## src/rtl/mc_pkg.sv

```systemverilog
// -----------------------------------------------------------------------------
// mc_pkg
// Shared definitions for the multicycle control FSM:
//   - state_e      : FSM state encoding (IF=0, ID=1, EX=2, MEM=3, WB=4)
//   - inst_class_e : instruction classes produced by the decoder
//   - OP_* / FN_*  : opcode and function-field constants
//   - is_jump()    : classes that redirect the PC during ID
// -----------------------------------------------------------------------------
package mc_pkg;

  typedef enum logic [2:0] {
    ST_IF  = 3'd0,
    ST_ID  = 3'd1,
    ST_EX  = 3'd2,
    ST_MEM = 3'd3,
    ST_WB  = 3'd4
  } state_e;

  typedef enum logic [3:0] {
    CLS_RTYPE   = 4'd0,
    CLS_JR      = 4'd1,
    CLS_IMM     = 4'd2,
    CLS_LW      = 4'd3,
    CLS_SW      = 4'd4,
    CLS_BEQ     = 4'd5,
    CLS_J       = 4'd6,
    CLS_JAL     = 4'd7,
    CLS_ILLEGAL = 4'd8
  } inst_class_e;

  // Opcodes
  localparam logic [5:0] OP_RTYPE = 6'h00;
  localparam logic [5:0] OP_J     = 6'h02;
  localparam logic [5:0] OP_JAL   = 6'h03;
  localparam logic [5:0] OP_BEQ   = 6'h04;
  localparam logic [5:0] OP_ADDI  = 6'h08;
  localparam logic [5:0] OP_ADDIU = 6'h09;
  localparam logic [5:0] OP_ANDI  = 6'h0C;
  localparam logic [5:0] OP_ORI   = 6'h0D;
  localparam logic [5:0] OP_LUI   = 6'h0F;
  localparam logic [5:0] OP_LW    = 6'h23;
  localparam logic [5:0] OP_SW    = 6'h2B;

  // Function fields (op == OP_RTYPE)
  localparam logic [5:0] FN_JR    = 6'h08;
  localparam logic [5:0] FN_ADD   = 6'h20;
  localparam logic [5:0] FN_ADDU  = 6'h21;
  localparam logic [5:0] FN_SUBU  = 6'h23;
  localparam logic [5:0] FN_AND   = 6'h24;
  localparam logic [5:0] FN_OR    = 6'h25;
  localparam logic [5:0] FN_SLT   = 6'h2A;

  // Classes whose PC update happens in ID.
  function automatic logic is_jump(inst_class_e c);
    return (c == CLS_J) || (c == CLS_JAL) || (c == CLS_JR);
  endfunction

endpackage

```

## src/rtl/mc_ctrl_fsm_if.sv

```systemverilog
// -----------------------------------------------------------------------------
// mc_ctrl_fsm_if
// Bundle between the control FSM and the datapath.
//   Datapath -> FSM : op[5:0], funct[5:0], zero, mem_ready
//   FSM -> datapath : pc_we, ir_we, ab_we, rf_we, dm_we, dm_re
// Handshake: there is no valid/ready pairing here. Every enable is a
// level that is meaningful for exactly the cycle it is high and is acted on
// at the following rising clk edge. mem_ready is a level from memory that
// marks the cycle in which the current IF or MEM access completes.
// Modports:
//   master : the control FSM (drives the enables)
//   slave  : the datapath (drives the instruction fields and flags)
// -----------------------------------------------------------------------------
interface mc_ctrl_fsm_if;

  logic [5:0] op;
  logic [5:0] funct;
  logic       zero;
  logic       mem_ready;

  logic       pc_we;
  logic       ir_we;
  logic       ab_we;
  logic       rf_we;
  logic       dm_we;
  logic       dm_re;

  modport master (
    input  op, funct, zero, mem_ready,
    output pc_we, ir_we, ab_we, rf_we, dm_we, dm_re
  );

  modport slave (
    output op, funct, zero, mem_ready,
    input  pc_we, ir_we, ab_we, rf_we, dm_we, dm_re
  );

endinterface

```

## src/rtl/mc_inst_class.sv

```systemverilog
// -----------------------------------------------------------------------------
// mc_inst_class
// Purely combinational op/funct -> instruction-class decoder.
// Ports:
//   op    [5:0] : opcode field
//   funct [5:0] : function field (only used when op == 0)
//   cls         : decoded class; anything unrecognised is CLS_ILLEGAL
// -----------------------------------------------------------------------------
module mc_inst_class
  import mc_pkg::*;
(
  input  logic [5:0]  op,
  input  logic [5:0]  funct,
  output inst_class_e cls
);

  always_comb begin
    cls = CLS_ILLEGAL;
    case (op)
      OP_RTYPE: begin
        case (funct)
          FN_ADD, FN_ADDU, FN_SUBU, FN_AND, FN_OR, FN_SLT: cls = CLS_RTYPE;
          FN_JR:   cls = CLS_JR;
          default: cls = CLS_ILLEGAL;
        endcase
      end
      OP_ADDI, OP_ADDIU, OP_ANDI, OP_ORI, OP_LUI: cls = CLS_IMM;
      OP_LW:   cls = CLS_LW;
      OP_SW:   cls = CLS_SW;
      OP_BEQ:  cls = CLS_BEQ;
      OP_J:    cls = CLS_J;
      OP_JAL:  cls = CLS_JAL;
      default: cls = CLS_ILLEGAL;
    endcase
  end

endmodule

```

## src/rtl/mc_ctrl_fsm.sv

```systemverilog
// -----------------------------------------------------------------------------
// mc_ctrl_fsm
// Multicycle processor control FSM (IF -> ID -> EX -> MEM -> WB subsets).
// Parameters:
//   CNT_W     : width of the retired-instruction counter (default 32)
// Ports:
//   clk       : clock, rising edge
//   rst       : asynchronous active-high reset
//   bus       : mc_ctrl_fsm_if.master (op/funct/zero/mem_ready in,
//               pc_we/ir_we/ab_we/rf_we/dm_we/dm_re out)
//   state     : current FSM state (debug view of the state register)
//   illegal   : one-cycle pulse when an unrecognised instruction is in ID
//   retire    : one-cycle pulse in the last cycle of each legal instruction
//   instr_cnt : retired-instruction count, wraps at 2^CNT_W
// Build option:
//   MC_CTRL_MEMWAIT_EN : when defined, IF and MEM stall until mem_ready=1;
//                        otherwise mem_ready is ignored and both take one
//                        cycle.
// -----------------------------------------------------------------------------
module mc_ctrl_fsm #(
  parameter int CNT_W = 32
) (
  input  logic             clk,
  input  logic             rst,
  mc_ctrl_fsm_if.master    bus,
  output logic [2:0]       state,
  output logic             illegal,
  output logic             retire,
  output logic [CNT_W-1:0] instr_cnt
);

  import mc_pkg::*;

  state_e           state_q, state_d;
  inst_class_e      cls_q, cls_d;
  inst_class_e      dec_cls;
  logic [CNT_W-1:0] cnt_q, cnt_d;
  logic             mem_done;

  // Ungated enables; the rst gate at the bottom forces everything low
  // combinationally the moment reset is applied.
  logic pc_we_c, ir_we_c, ab_we_c, rf_we_c, dm_we_c, dm_re_c;
  logic illegal_c, retire_c;

  mc_inst_class u_inst_class (
    .op    (bus.op),
    .funct (bus.funct),
    .cls   (dec_cls)
  );

`ifdef MC_CTRL_MEMWAIT_EN
  assign mem_done = bus.mem_ready;
`else
  logic unused_mem_ready;
  assign unused_mem_ready = bus.mem_ready;
  assign mem_done         = 1'b1;
`endif

  always_ff @(posedge clk or posedge rst) begin
    if (rst) begin
      state_q <= ST_IF;
      cls_q   <= CLS_ILLEGAL;
      cnt_q   <= '0;
    end else begin
      state_q <= state_d;
      cls_q   <= cls_d;
      cnt_q   <= cnt_d;
    end
  end

  always_comb begin
    state_d   = state_q;
    cls_d     = cls_q;
    cnt_d     = cnt_q;
    pc_we_c   = 1'b0;
    ir_we_c   = 1'b0;
    ab_we_c   = 1'b0;
    rf_we_c   = 1'b0;
    dm_we_c   = 1'b0;
    dm_re_c   = 1'b0;
    illegal_c = 1'b0;
    retire_c  = 1'b0;

    case (state_q)
      ST_IF: begin
        if (mem_done) begin
          ir_we_c = 1'b1;
          pc_we_c = 1'b1;
          state_d = ST_ID;
        end
      end

      ST_ID: begin
        // Class is captured here so later op/funct changes cannot steer
        // the rest of this instruction.
        cls_d = dec_cls;
        if (dec_cls == CLS_ILLEGAL) begin
          illegal_c = 1'b1;
          state_d   = ST_IF;
        end else begin
          ab_we_c = 1'b1;
          pc_we_c = is_jump(dec_cls);
          case (dec_cls)
            CLS_J, CLS_JR: begin
              retire_c = 1'b1;
              state_d  = ST_IF;
            end
            CLS_JAL: state_d = ST_WB;
            default: state_d = ST_EX;
          endcase
        end
      end

      ST_EX: begin
        case (cls_q)
          CLS_RTYPE, CLS_IMM: state_d = ST_WB;
          CLS_LW, CLS_SW:     state_d = ST_MEM;
          CLS_BEQ: begin
            pc_we_c  = bus.zero;
            retire_c = 1'b1;
            state_d  = ST_IF;
          end
          default: state_d = ST_IF;
        endcase
      end

      ST_MEM: begin
        dm_re_c = (cls_q == CLS_LW);
        if (mem_done) begin
          if (cls_q == CLS_LW) begin
            state_d = ST_WB;
          end else begin
            dm_we_c  = (cls_q == CLS_SW);
            retire_c = (cls_q == CLS_SW);
            state_d  = ST_IF;
          end
        end
      end

      ST_WB: begin
        rf_we_c  = 1'b1;
        retire_c = 1'b1;
        state_d  = ST_IF;
      end

      default: state_d = ST_IF;
    endcase

    if (retire_c) begin
      cnt_d = cnt_q + CNT_W'(1);
    end
  end

  assign bus.pc_we = pc_we_c & ~rst;
  assign bus.ir_we = ir_we_c & ~rst;
  assign bus.ab_we = ab_we_c & ~rst;
  assign bus.rf_we = rf_we_c & ~rst;
  assign bus.dm_we = dm_we_c & ~rst;
  assign bus.dm_re = dm_re_c & ~rst;
  assign illegal   = illegal_c & ~rst;
  assign retire    = retire_c & ~rst;
  assign state     = state_q;
  assign instr_cnt = cnt_q;

endmodule

```

## src/flat_wrapper.sv

```systemverilog
// flat-port wrapper written by rule: the top's interface ports become plain ports
module mc_ctrl_fsm_flat import mc_pkg::*;
#(
  parameter int CNT_W = 32
)
  (clk, rst, state, illegal, retire, instr_cnt, bus_op, bus_funct, bus_zero, bus_mem_ready, bus_pc_we, bus_ir_we, bus_ab_we, bus_rf_we, bus_dm_we, bus_dm_re);
  mc_ctrl_fsm_if bus_i ();
  input  logic clk;
  input  logic rst;
  output logic [2:0] state;
  output logic illegal;
  output logic retire;
  output logic [CNT_W-1:0] instr_cnt;
  input wire logic [$bits(bus_i.op)-1:0] bus_op;
  input wire logic [$bits(bus_i.funct)-1:0] bus_funct;
  input wire logic [$bits(bus_i.zero)-1:0] bus_zero;
  input wire logic [$bits(bus_i.mem_ready)-1:0] bus_mem_ready;
  output wire logic [$bits(bus_i.pc_we)-1:0] bus_pc_we;
  output wire logic [$bits(bus_i.ir_we)-1:0] bus_ir_we;
  output wire logic [$bits(bus_i.ab_we)-1:0] bus_ab_we;
  output wire logic [$bits(bus_i.rf_we)-1:0] bus_rf_we;
  output wire logic [$bits(bus_i.dm_we)-1:0] bus_dm_we;
  output wire logic [$bits(bus_i.dm_re)-1:0] bus_dm_re;
  assign bus_i.op = bus_op;
  assign bus_i.funct = bus_funct;
  assign bus_i.zero = bus_zero;
  assign bus_i.mem_ready = bus_mem_ready;
  assign bus_pc_we = bus_i.pc_we;
  assign bus_ir_we = bus_i.ir_we;
  assign bus_ab_we = bus_i.ab_we;
  assign bus_rf_we = bus_i.rf_we;
  assign bus_dm_we = bus_i.dm_we;
  assign bus_dm_re = bus_i.dm_re;
  mc_ctrl_fsm #(.CNT_W(CNT_W)) u_core (.clk(clk), .rst(rst), .bus(bus_i), .state(state), .illegal(illegal), .retire(retire), .instr_cnt(instr_cnt));
endmodule
```

## config.mk

```make
export PLATFORM = asap7
export DESIGN_NAME = mc_ctrl_fsm_flat
export DESIGN_NICKNAME = d
export VERILOG_FILES = /design/src/rtl/mc_pkg.sv /design/src/rtl/mc_ctrl_fsm_if.sv /design/src/rtl/mc_inst_class.sv /design/src/rtl/mc_ctrl_fsm.sv /design/src/flat_wrapper.sv
export SDC_FILE = /design/constraint.sdc
export NUM_CORES = 1
export LEC_CHECK = 0
export BUFFER_PORTS_ARGS = -buffer_cell BUFx4_ASAP7_75t_R
export CORE_UTILIZATION = 30
export CORNER = BC
export DETAILED_ROUTE_END_ITERATION = 16
export PLACE_DENSITY = 0.53
export SLEW_MARGIN = 10
export SYNTH_ARGS = -nofsm -noshare
export SYNTH_HDL_FRONTEND = slang
export SYNTH_HIERARCHICAL = 1
export SYNTH_MINIMUM_KEEP_SIZE = 0
export SYNTH_SLANG_ARGS = --single-unit
```

## constraint.sdc

```tcl
# times in ps, capacitances in fF
create_clock -name clk -period 260 [get_ports clk]
set_clock_uncertainty 20 [all_clocks]
set_input_delay 26 -clock clk [delete_from_list [all_inputs] [get_ports clk]]
set_output_delay 26 -clock clk [all_outputs]
set_load 10 [all_outputs]
```

==> results of run 1 <==
[cells by family after synthesis]
family          count (synthesis)
flops                          39
buf+inv                        61
other cells                     1
xor+xnor                       27
compound gates                 32
simple gates                   96
[synthesized netlist by cell type (all sizes together)]
cell type / instances
OA21: 6
INV: 55
AOI211: 1
NAND2: 5
OR2: 2
NOR3: 2
DFFASRHQN: 39
BUF: 6
TIEHI: 1
AO221: 1
NOR2: 4
AO32: 3
AND3: 11
AOI221: 1
AND2: 15
AO22: 2
AND4: 8
OR5: 9
AO21: 7
OR4: 21
OR3: 18
OAI21: 6
AOI21: 2
OA211: 3
AND5: 1
XNOR2: 27
[worst max-delay path by stage]
stage	start	to	slack [ps]	cells after the start
after floorplan	bus_funct[4]	u_core/instr_cnt[10]	-14	11
after global placement	bus_op[0]	u_core/instr_cnt[10]	-29	12
after detailed placement	bus_funct[5]	u_core/instr_cnt[10]	-32	12
after CTS	bus_funct[4]	retire	-0.8	12
after global routing	bus_funct[1]	retire	-2	12
final	bus_funct[3]	retire	4	12
[power by group through the flow]
stage / logic, uW / registers [uW] / clock network (uW)
after floorplan: 211 / 225 / 0
after global placement: 337 / 209 / 0
after detailed placement: 337 / 210 / 0
after CTS: 344 / 205 / 158
after global routing: 359 / 206 / 164
final: 346 / 205 / 155
[routing by layer]
| layer | GRT usage | share of wire | vias up |
|---|---|---|---|
| M3 | 0.128 | 0.54 | 110 |
| M4 | 0.0219 | 0.078 | 31 |
| M5 | 0.0166 | 0.029 | 0 |
| M1 | - | - | 1103 |
| M6 | 0 | 0 | 0 |
| M7 | 0 | 0 | - |
| M2 | 0.115 | 0.36 | 1542 |
[placed cells by master (no fill, tap or decap), types with 6 or more instances in the layout]
cell,synthesis,routed
INVx1,53,47
OAI21x1,6,6
XNOR2x2,15,15
OR5x1,9,9
TIEHIx1,1,39
AND2x2,15,14
XNOR2x1,12,12
DFFASRHQNx1,39,39
INVx2,2,6
BUFx4f,0,7
BUFx3,1,44
OA21x2,6,6
BUFx4,0,49
AO21x1,7,7
AND3x1,11,11
AND4x1,8,8
OR4x1,20,20
OR3x1,18,18
BUFx6f,0,7
[cell type report]
type | instances | area (um^2) | share of cell area
sequential | 39 | 14.8 | 0.291
inverter | 55 | 2.57 | 0.0506
tap | 78 | 2.27 | 0.0448
multi-input combinational | 155 | 17.7 | 0.348
timing repair buffer | 106 | 10.8 | 0.214
clock buffer | 8 | 0.889 | 0.0175
tie | 39 | 1.71 | 0.0336
[state kept, by name (all words and copies together) (netlist names)]
signal	count
u_core/cls_q	4
u_core/instr_cnt	32
u_core/state	3
[stage by stage]
step / worst slack, ps / power (uW) / hold WS [ps] / area (um^2) / utilization
3_5_place_dp: -31.6 / 546 / 22.8 / 48.5 / 0.428
4_1_cts: -0.838 / 707 / 0.373 / 50.2 / 0.444
5_1_grt: -1.62 / 729 / 0.753 / 50.8 / 0.449
6_report: 4.34 / 706 / -0.335 / 50.8 / 0.449
2_1_floorplan: -14.5 / 437 / 26.6 / 37.1 / -
3_3_place_gp: -29.2 / 546 / 22.4 / 48.5 / 0.428
[worst max-delay path: stages]
cell	delay, ps
BUFx4	17
INVx1	6
AND3x1	18
AOI221x1	13
AO221x2	28
INVx2	7
AND4x1	23
OA21x2	17
AOI211x1	9
BUFx3	20
NOR2x2	7
BUFx6f	16
[what timing repair did]
action | CTS | global route
pin swaps | 7 | 8
setup endpoints to repair | 4 | 4
setup buffers | 6 | 0
endpoints found under the hold margin | 1 | 0
hold buffers | 2 | 0
gates resized for setup | 9 | 17
==> results.json, run 1 <==
{
  "status": "finished, violations left",
  "violations": "negative hold slack",
  "fillers": 615,
  "clkLatencyLatePin_ps": 42,
  "final_net_count": 417,
  "start_util": 0.311,
  "synth_compound_area_frac": 0.104,
  "p_leak_uw": 0.0314,
  "crit_required_ps": 214,
  "synth_cells": 256,
  "fp.dieW_um": 12.8,
  "drv_slew": 0,
  "syn2layout_area_growth_pct": 44.4,
  "worstSetupPathType": "in -> out",
  "num_vias": 2786,
  "holdWs_ps": -0.335,
  "clk_pin_slew_ps": 17,
  "reg2reg_depth": 6,
  "wl_m3_um": 406,
  "comb_power_share": 0.490,
  "max_slew.worst_pin.slew_ps": 90.3,
  "htree_levels": 2,
  "hold_class": "in -> async",
  "peakVddDrop_uv": 3490,
  "antenna_left": 0,
  "dieArea_um2": 164,
  "synth-xor-area-share": 0.128,
  "m4_length_um": 59,
  "rrSetupSlack_ps": 6,
  "synthSimpleGateAreaFrac": 0.264,
  "cts_made_buffers": 5,
  "crit_path_end_kind": "output pin",
  "max_freq_ghz": 3.91,
  "yosys.area.top_type": "DFFASRHQNx1",
  "drt_first_iter_violations": 39,
  "core_um2": 113,
  "r2r-start": "u_core/instr_cnt[2]",
  "ys_seq_area_frac": 0.421,
  "pwr_density_cell_nw_per_um2": 13900,
  "clk_path_buf_depth": 2,
  "dr.pass1.iters": 3,
  "routedWlPerCell_um": 1.58,
  "vias_per_cell": 5.80,
  "dp_cells": 464,
  "hold_viol_final": 1,
  "sw_frac_of_total": 0.399,
  "die_h_um": 12.8,
  "fin_crit_sh": 0.983,
  "maxCapViolations": 0,
  "rsz0062_at_grt": "true",
  "synth.avg_cell_area_um2": 0.137,
  "drive_gt1_frac": 0.415,
  "synth_comb_area_leader": "simple AND/OR/NAND/NOR gates",
  "gp_routability_congestion": 0.511,
  "pwr-share-seq": 0.290,
  "portBuffers": 57,
  "fin_tns_setup_ps": 0,
  "grt_pass1_vias": 2829,
  "grt_overflow": 0,
  "cts_root_buffer": "BUFx4",
  "p_int_uw": 424,
  "cts_tree": "done",
  "layoutNonFillerInstCount": 480,
  "synth_fa_ha_area_frac": 0,
  "path_max_fanout": 3,
  "period_minus_slack_ps": 256,
  "ys_warn_count": 34,
  "start_kind": "input pin",
  "syn-cell-area_um2": 35.2,
  "hpwl_um": 598,
  "synth_top_area_share": 0.421,
  "ys_top_cells_by_area": "DFFASRHQNx1, XNOR2x2, INVx1",
  "gr-usage-all-layers": 0.0582,
  "diodes": 0,
  "rows": 39,
  "ys_ff_latch": 39,
  "m2_length_um": 270,
  "grt_max_degree": 39,
  "ys_types": 30,
  "power.clock.fraction": 0.220,
  "slew-limit-headroom": 0.718,
  "crit_arrival_ps": 210,
  "setup_violations": 0,
  "wirelength_um": 758,
  "reg2reg_to": "u_core/instr_cnt[21]",
  "grt_pass1_wl_um": 1270,
  "switchingPower_uw": 281,
  "ios": 59,
  "clkSinkCount": 39,
  "drc_errors": 0
}
Note: power is estimated with default switching activity, not from simulation.
==> inputs of run 2 (changes only) <==
Settings changed: SETUP_SLACK_MARGIN set to 50.0.
Clock period 260 ps to 232 ps, I/O delays scaled along.
==> results.json, run 2 (same netlist as run 1, synthesis figures left out) <==
{
  "fp.dieW_um": 12.8,
  "holdWs_ps": 11.4,
  "maxCapViolations": 0,
  "m4_length_um": 65,
  "routedWlPerCell_um": 1.53,
  "path_max_fanout": 5,
  "clk_path_buf_depth": 2,
  "htree_levels": 2,
  "setup_violations": 35,
  "setup_slack_ps": -25.1,
  "rrSetupSlack_ps": -22,
  "layoutNonFillerInstCount": 529,
  "worstSetupPathType": "in -> out",
  "reg2reg_depth": 9,
  "max_freq_ghz": 3.89,
  "vias_per_cell": 5.65,
  "layout_commonest_cell": "BUFx3",
  "max_slew.worst_pin.slew_ps": 90.7,
  "dr.pass1.iters": 2,
  "die_h_um": 12.8,
  "fin_crit_sh": 1.11,
  "largest_reg_flops": 32,
  "clk_pin_slew_ps": 18,
  "violations": "negative setup slack",
  "hold_viol_final": 0,
  "fillers": 627,
  "start_util": 0.311,
  "antenna_left": 0,
  "p_leak_uw": 0.0436,
  "rsz0062_at_grt": "true",
  "gr-usage-all-layers": 0.0594,
  "utilization": 0.517,
  "dieArea_um2": 164,
  "cts_tree": "done",
  "highest-signal-layer": "M5",
  "clkSinkCount": 39,
  "final_cell_mix": "BUFx3, DFFASRHQNx1, TIEHIx1, BUFx6f, INVx1",
  "grt_overflow": 0,
  "slew-limit-headroom": 0.717,
  "crit_path_end_kind": "output pin",
  "final_net_count": 466,
  "peakVddDrop_uv": 4650,
  "core_um2": 113,
  "portBuffers": 57,
  "dp_cells": 480,
  "fin_tns_setup_ps": -534,
  "drt_first_iter_violations": 62,
  "final_area_um2": 58.5,
  "status": "finished, violations left",
  "drc_errors": 0,
  "period_minus_slack_ps": 257,
  "grt_max_degree": 38,
  "crit_required_ps": 189,
  "rows": 39,
  "diodes": 0,
  "cts_made_buffers": 5,
  "ios": 59,
  "reg2reg_to": "u_core/instr_cnt[10]",
  "gp_routability_congestion": 0.503,
  "drive_gt1_frac": 0.525,
  "place_area_um2": 50.2,
  "hpwl_um": 601,
  "cts_root_buffer": "BUFx4",
  "crit_arrival_ps": 214,
  "start_kind": "input pin",
  "wl_m3_um": 429,
  "pwr_density_cell_nw_per_um2": 15700,
  "grt_pass1_wl_um": 1280,
  "wirelength_um": 810,
  "num_vias": 2987,
  "hold_class": "in -> async",
  "m2_length_um": 291,
  "drv_slew": 0,
  "grt_pass1_vias": 2899,
  "r2r-start": "u_core/state[2]",
  "clkLatencyLatePin_ps": 43,
  "syn2layout_area_growth_pct": 66.5
}
## run 2: changes by cell type in the layout (fill, tap and decap cells not counted), sizes merged
cell / previous run / this run
INV: 55 / 56
BUF: 114 / 162
## run 2: per-stage QoR
step	worst slack [ps]	total power, uW
CTS	-24.8	878
global route	-30.9	951
global placement	-56.5	637
finish	-25.1	922
detailed placement	-59.4	637
floorplan	-39.5	499
## run 2: metal layers
metal	vias up	GRT usage
M1	1202	-
M2	1613	0.118
M3	141	0.128
M4	31	0.0238
M5	0	0.0193
M6	0	0
M7	-	0
## run 2: what timing repair did
action | in CTS | in global routing
hold buffers | 3 | 0
cloned | 0 | 2
pin swaps | 31 | 25
endpoints found under the hold margin | 2 | 0
resized for setup | 65 | 62
endpoints found under the setup margin | 60 | 69
setup buffers | 13 | 23
## run 2: how the worst max path moves through the flow
stage | startpoint | to | cells after the start
2_1_floorplan | bus_funct[4] | u_core/instr_cnt[10] | 11
3_3_place_gp | bus_op[0] | u_core/instr_cnt[28] | 13
3_5_place_dp | bus_op[5] | u_core/instr_cnt[28] | 13
4_1_cts | bus_op[5] | illegal | 11
5_1_grt | bus_op[5] | illegal | 11
6_report | bus_op[5] | illegal | 11
## run 2: area by class of cell
| type | count | area [um^2] | area share |
|---|---|---|---|
| Clock buffer | 7 | 0.919 | 0.0157 |
| Clock inverter | 1 | 0.0729 | 0.00125 |
| Inverter | 55 | 2.93 | 0.0501 |
| Multi-Input combinational cell | 155 | 18.3 | 0.313 |
| Sequential cell | 39 | 14.8 | 0.253 |
| Tap cell | 78 | 2.27 | 0.0389 |
| Tie cell | 39 | 1.71 | 0.0291 |
| Timing Repair Buffer | 155 | 17.5 | 0.299 |
## run 2: report_power, final
part           internal, uW  leakage [uW]  switching, uW
registers               211       0.00417           18.6
logic                   255        0.0386            247
clock network           102      0.000810           87.6
## run 2: worst max-delay path: stages
cell,delay [ps]
BUFx12f,10
OR3x1,23
OR3x1,21
AOI221x1,10
AO221x2,26
INVx2,6
BUFx3,13
OR4x1,31
OR3x1,26
INVx3,6
BUFx6f,15
==> inputs of run 3 (changes only) <==
Settings changed: ABC_AREA set to 1, PLACE_DENSITY 0.53 to 0.59.
==> results.json, run 3 <==
{
  "status": "finished, violations left",
  "violations": "negative setup slack",
  "wirelength_um": 1120,
  "crit_required_ps": 189,
  "fin_tns_setup_ps": -63.2,
  "drc_errors": 0,
  "portBuffers": 57,
  "final_cell_mix": "BUFx3, NOR2x1, NAND2x1, DFFASRHQNx1, TIEHIx1",
  "hold_class": "in -> async",
  "start_kind": "flip-flop",
  "yosys.area.top_type": "DFFASRHQNx1",
  "synth.avg_cell_area_um2": 0.124,
  "gp_routability_congestion": 0.533,
  "slew-limit-headroom": 0.687,
  "clkSinkCount": 39,
  "drv_slew": 0,
  "drive_gt1_frac": 0.487,
  "clk_pin_slew_ps": 17,
  "rows": 47,
  "drt_first_iter_violations": 42,
  "setup_violations": 10,
  "layoutNonFillerInstCount": 690,
  "max_slew.worst_pin.slew_ps": 100,
  "clk_path_buf_depth": 2,
  "diodes": 0,
  "grt_overflow": 0,
  "async_flop_share": 1.00,
  "routedWlPerCell_um": 1.62,
  "dr.pass1.iters": 4,
  "synth_most_common_cell": "NOR2x1",
  "dp_cells": 614,
  "maxCapViolations": 0,
  "ys_top_cells_by_area": "DFFASRHQNx1, NOR2x1, NAND2x1",
  "ys_ff_latch": 39,
  "p_leak_uw": 0.0557,
  "yosys-top-cells-count": "NOR2x1, NAND2x1, INVx1",
  "cts_made_buffers": 5,
  "rsz0062_at_grt": "true",
  "fp.dieW_um": 14.8,
  "largest_reg_flops": 32,
  "final_net_count": 611,
  "path_max_fanout": 4,
  "ys_warn_count": 34,
  "fillers": 837,
  "syn-cell-area_um2": 49.0,
  "htree_levels": 2,
  "max_freq_ghz": 3.92,
  "crit_path_end_kind": "output pin",
  "r2r-start": "u_core/cls_q[0]",
  "hold_viol_final": 0,
  "die_h_um": 14.8,
  "hold_buffers": 0,
  "grt_max_degree": 40,
  "peakVddDrop_uv": 4500,
  "synth_top_area_share": 0.302,
  "worstSetupPathType": "reg -> out",
  "ios": 59,
  "layout_commonest_cell": "BUFx3",
  "hpwl_um": 830,
  "period_minus_slack_ps": 255,
  "antenna_left": 0,
  "crit_start": "u_core/state[0]",
  "clkLatencyLatePin_ps": 43,
  "pwr_density_cell_nw_per_um2": 14500,
  "syn2layout_area_growth_pct": 54.6,
  "vias_per_cell": 5.50,
  "grt_pass1_vias": 3828,
  "cts_root_buffer": "BUFx4",
  "num_vias": 3795,
  "gr-usage-all-layers": 0.0658,
  "crit_arrival_ps": 212,
  "start_util": 0.303,
  "cts_tree": "done",
  "synth_cells": 395,
  "ys_seq_area_frac": 0.302,
  "grt_pass1_wl_um": 1800,
  "core_um2": 162,
  "ys.flop_type": "DFFASRHQNx1",
  "fin_crit_sh": 1.10,
  "dieArea_um2": 218,
  "setup_slack_ps": -23.3,
  "ys_types": 29
}
-- run 3: worst paths after layout --
path	end	slack [ps]	cells after the start
setup reg to reg	u_core/instr_cnt[28]	-4	11
hold / removal	u_core/state[2]	3	3
min in group clk	u_core/cls_q[2]	13	6
setup / recovery	retire	-23	10
hold reg to reg	u_core/instr_cnt[30]	36	3
max in group asynchronous	u_core/cls_q[3]	139	3
-- run 3: repair_timing --
action | 4_1_cts | 5_1_grt
setup buffers | 49 | 16
setup endpoints to repair | 68 | 75
gates cloned | 3 | 0
pin swaps | 47 | 20
gates resized for setup | 132 | 38
-- run 3: logic make-up (layout without fill, tap and decap cells) --
family	count (synthesis)	in the layout	synth area share
other cells	1	39	0.000893
simple gates	219	220	0.457
buf+inv	74	236	0.0777
flops	39	39	0.302
compound gates	40	40	0.0905
xor+xnor	22	22	0.0720
-- run 3: layer usage --
layer / global-route usage / routed length (um)
M2: 0.127 / 384
M3: 0.152 / 623
M4: 0.0231 / 85
M5: 0.0140 / 24
M6: 0 / 0
M7: 0 / 0
-- run 3: power breakdown --
| group | internal (uW) | switching (uW) | total [uW] |
|---|---|---|---|
| registers | 223 | 33.0 | 256 |
| clock network | 91.6 | 87.2 | 179 |
| logic | 308 | 358 | 665 |
-- run 3: worst max-delay path, stage by stage, from the launching register on --
cell	delay [ps]
DFFASRHQNx1	45
BUFx3	20
INVx5	8
NAND2x2	9
NOR2x1	12
AOI21x1	9
NAND2x1	12
NOR2x1	11
BUFx3	17
NOR2x2	8
BUFx6f	16
-- run 3: cell type report --
class                      instances  area [um^2]  area share
multi-input combinational        282         33.3       0.440
timing repair buffer             160         18.5       0.245
sequential                        39         14.8       0.195
inverter                          68         3.81      0.0503
tap                               94         2.74      0.0362
tie                               39         1.71      0.0225
clock buffer                       8        0.889      0.0117
-- run 3: through the flow --
stage	total power, uW	instance area, um^2	utilization	hold slack (ps)	setup WS [ps]
2_1_floorplan	611	52.0	-	23.0	-13.1
3_3_place_gp	720	63.1	0.390	25.9	-35.5
3_5_place_dp	723	63.1	0.390	26.8	-37.8
4_1_cts	1050	72.9	0.451	5.45	-25.5
5_1_grt	1130	75.7	0.468	3.91	-33.4
6_report	1100	75.7	0.468	3.07	-23.3
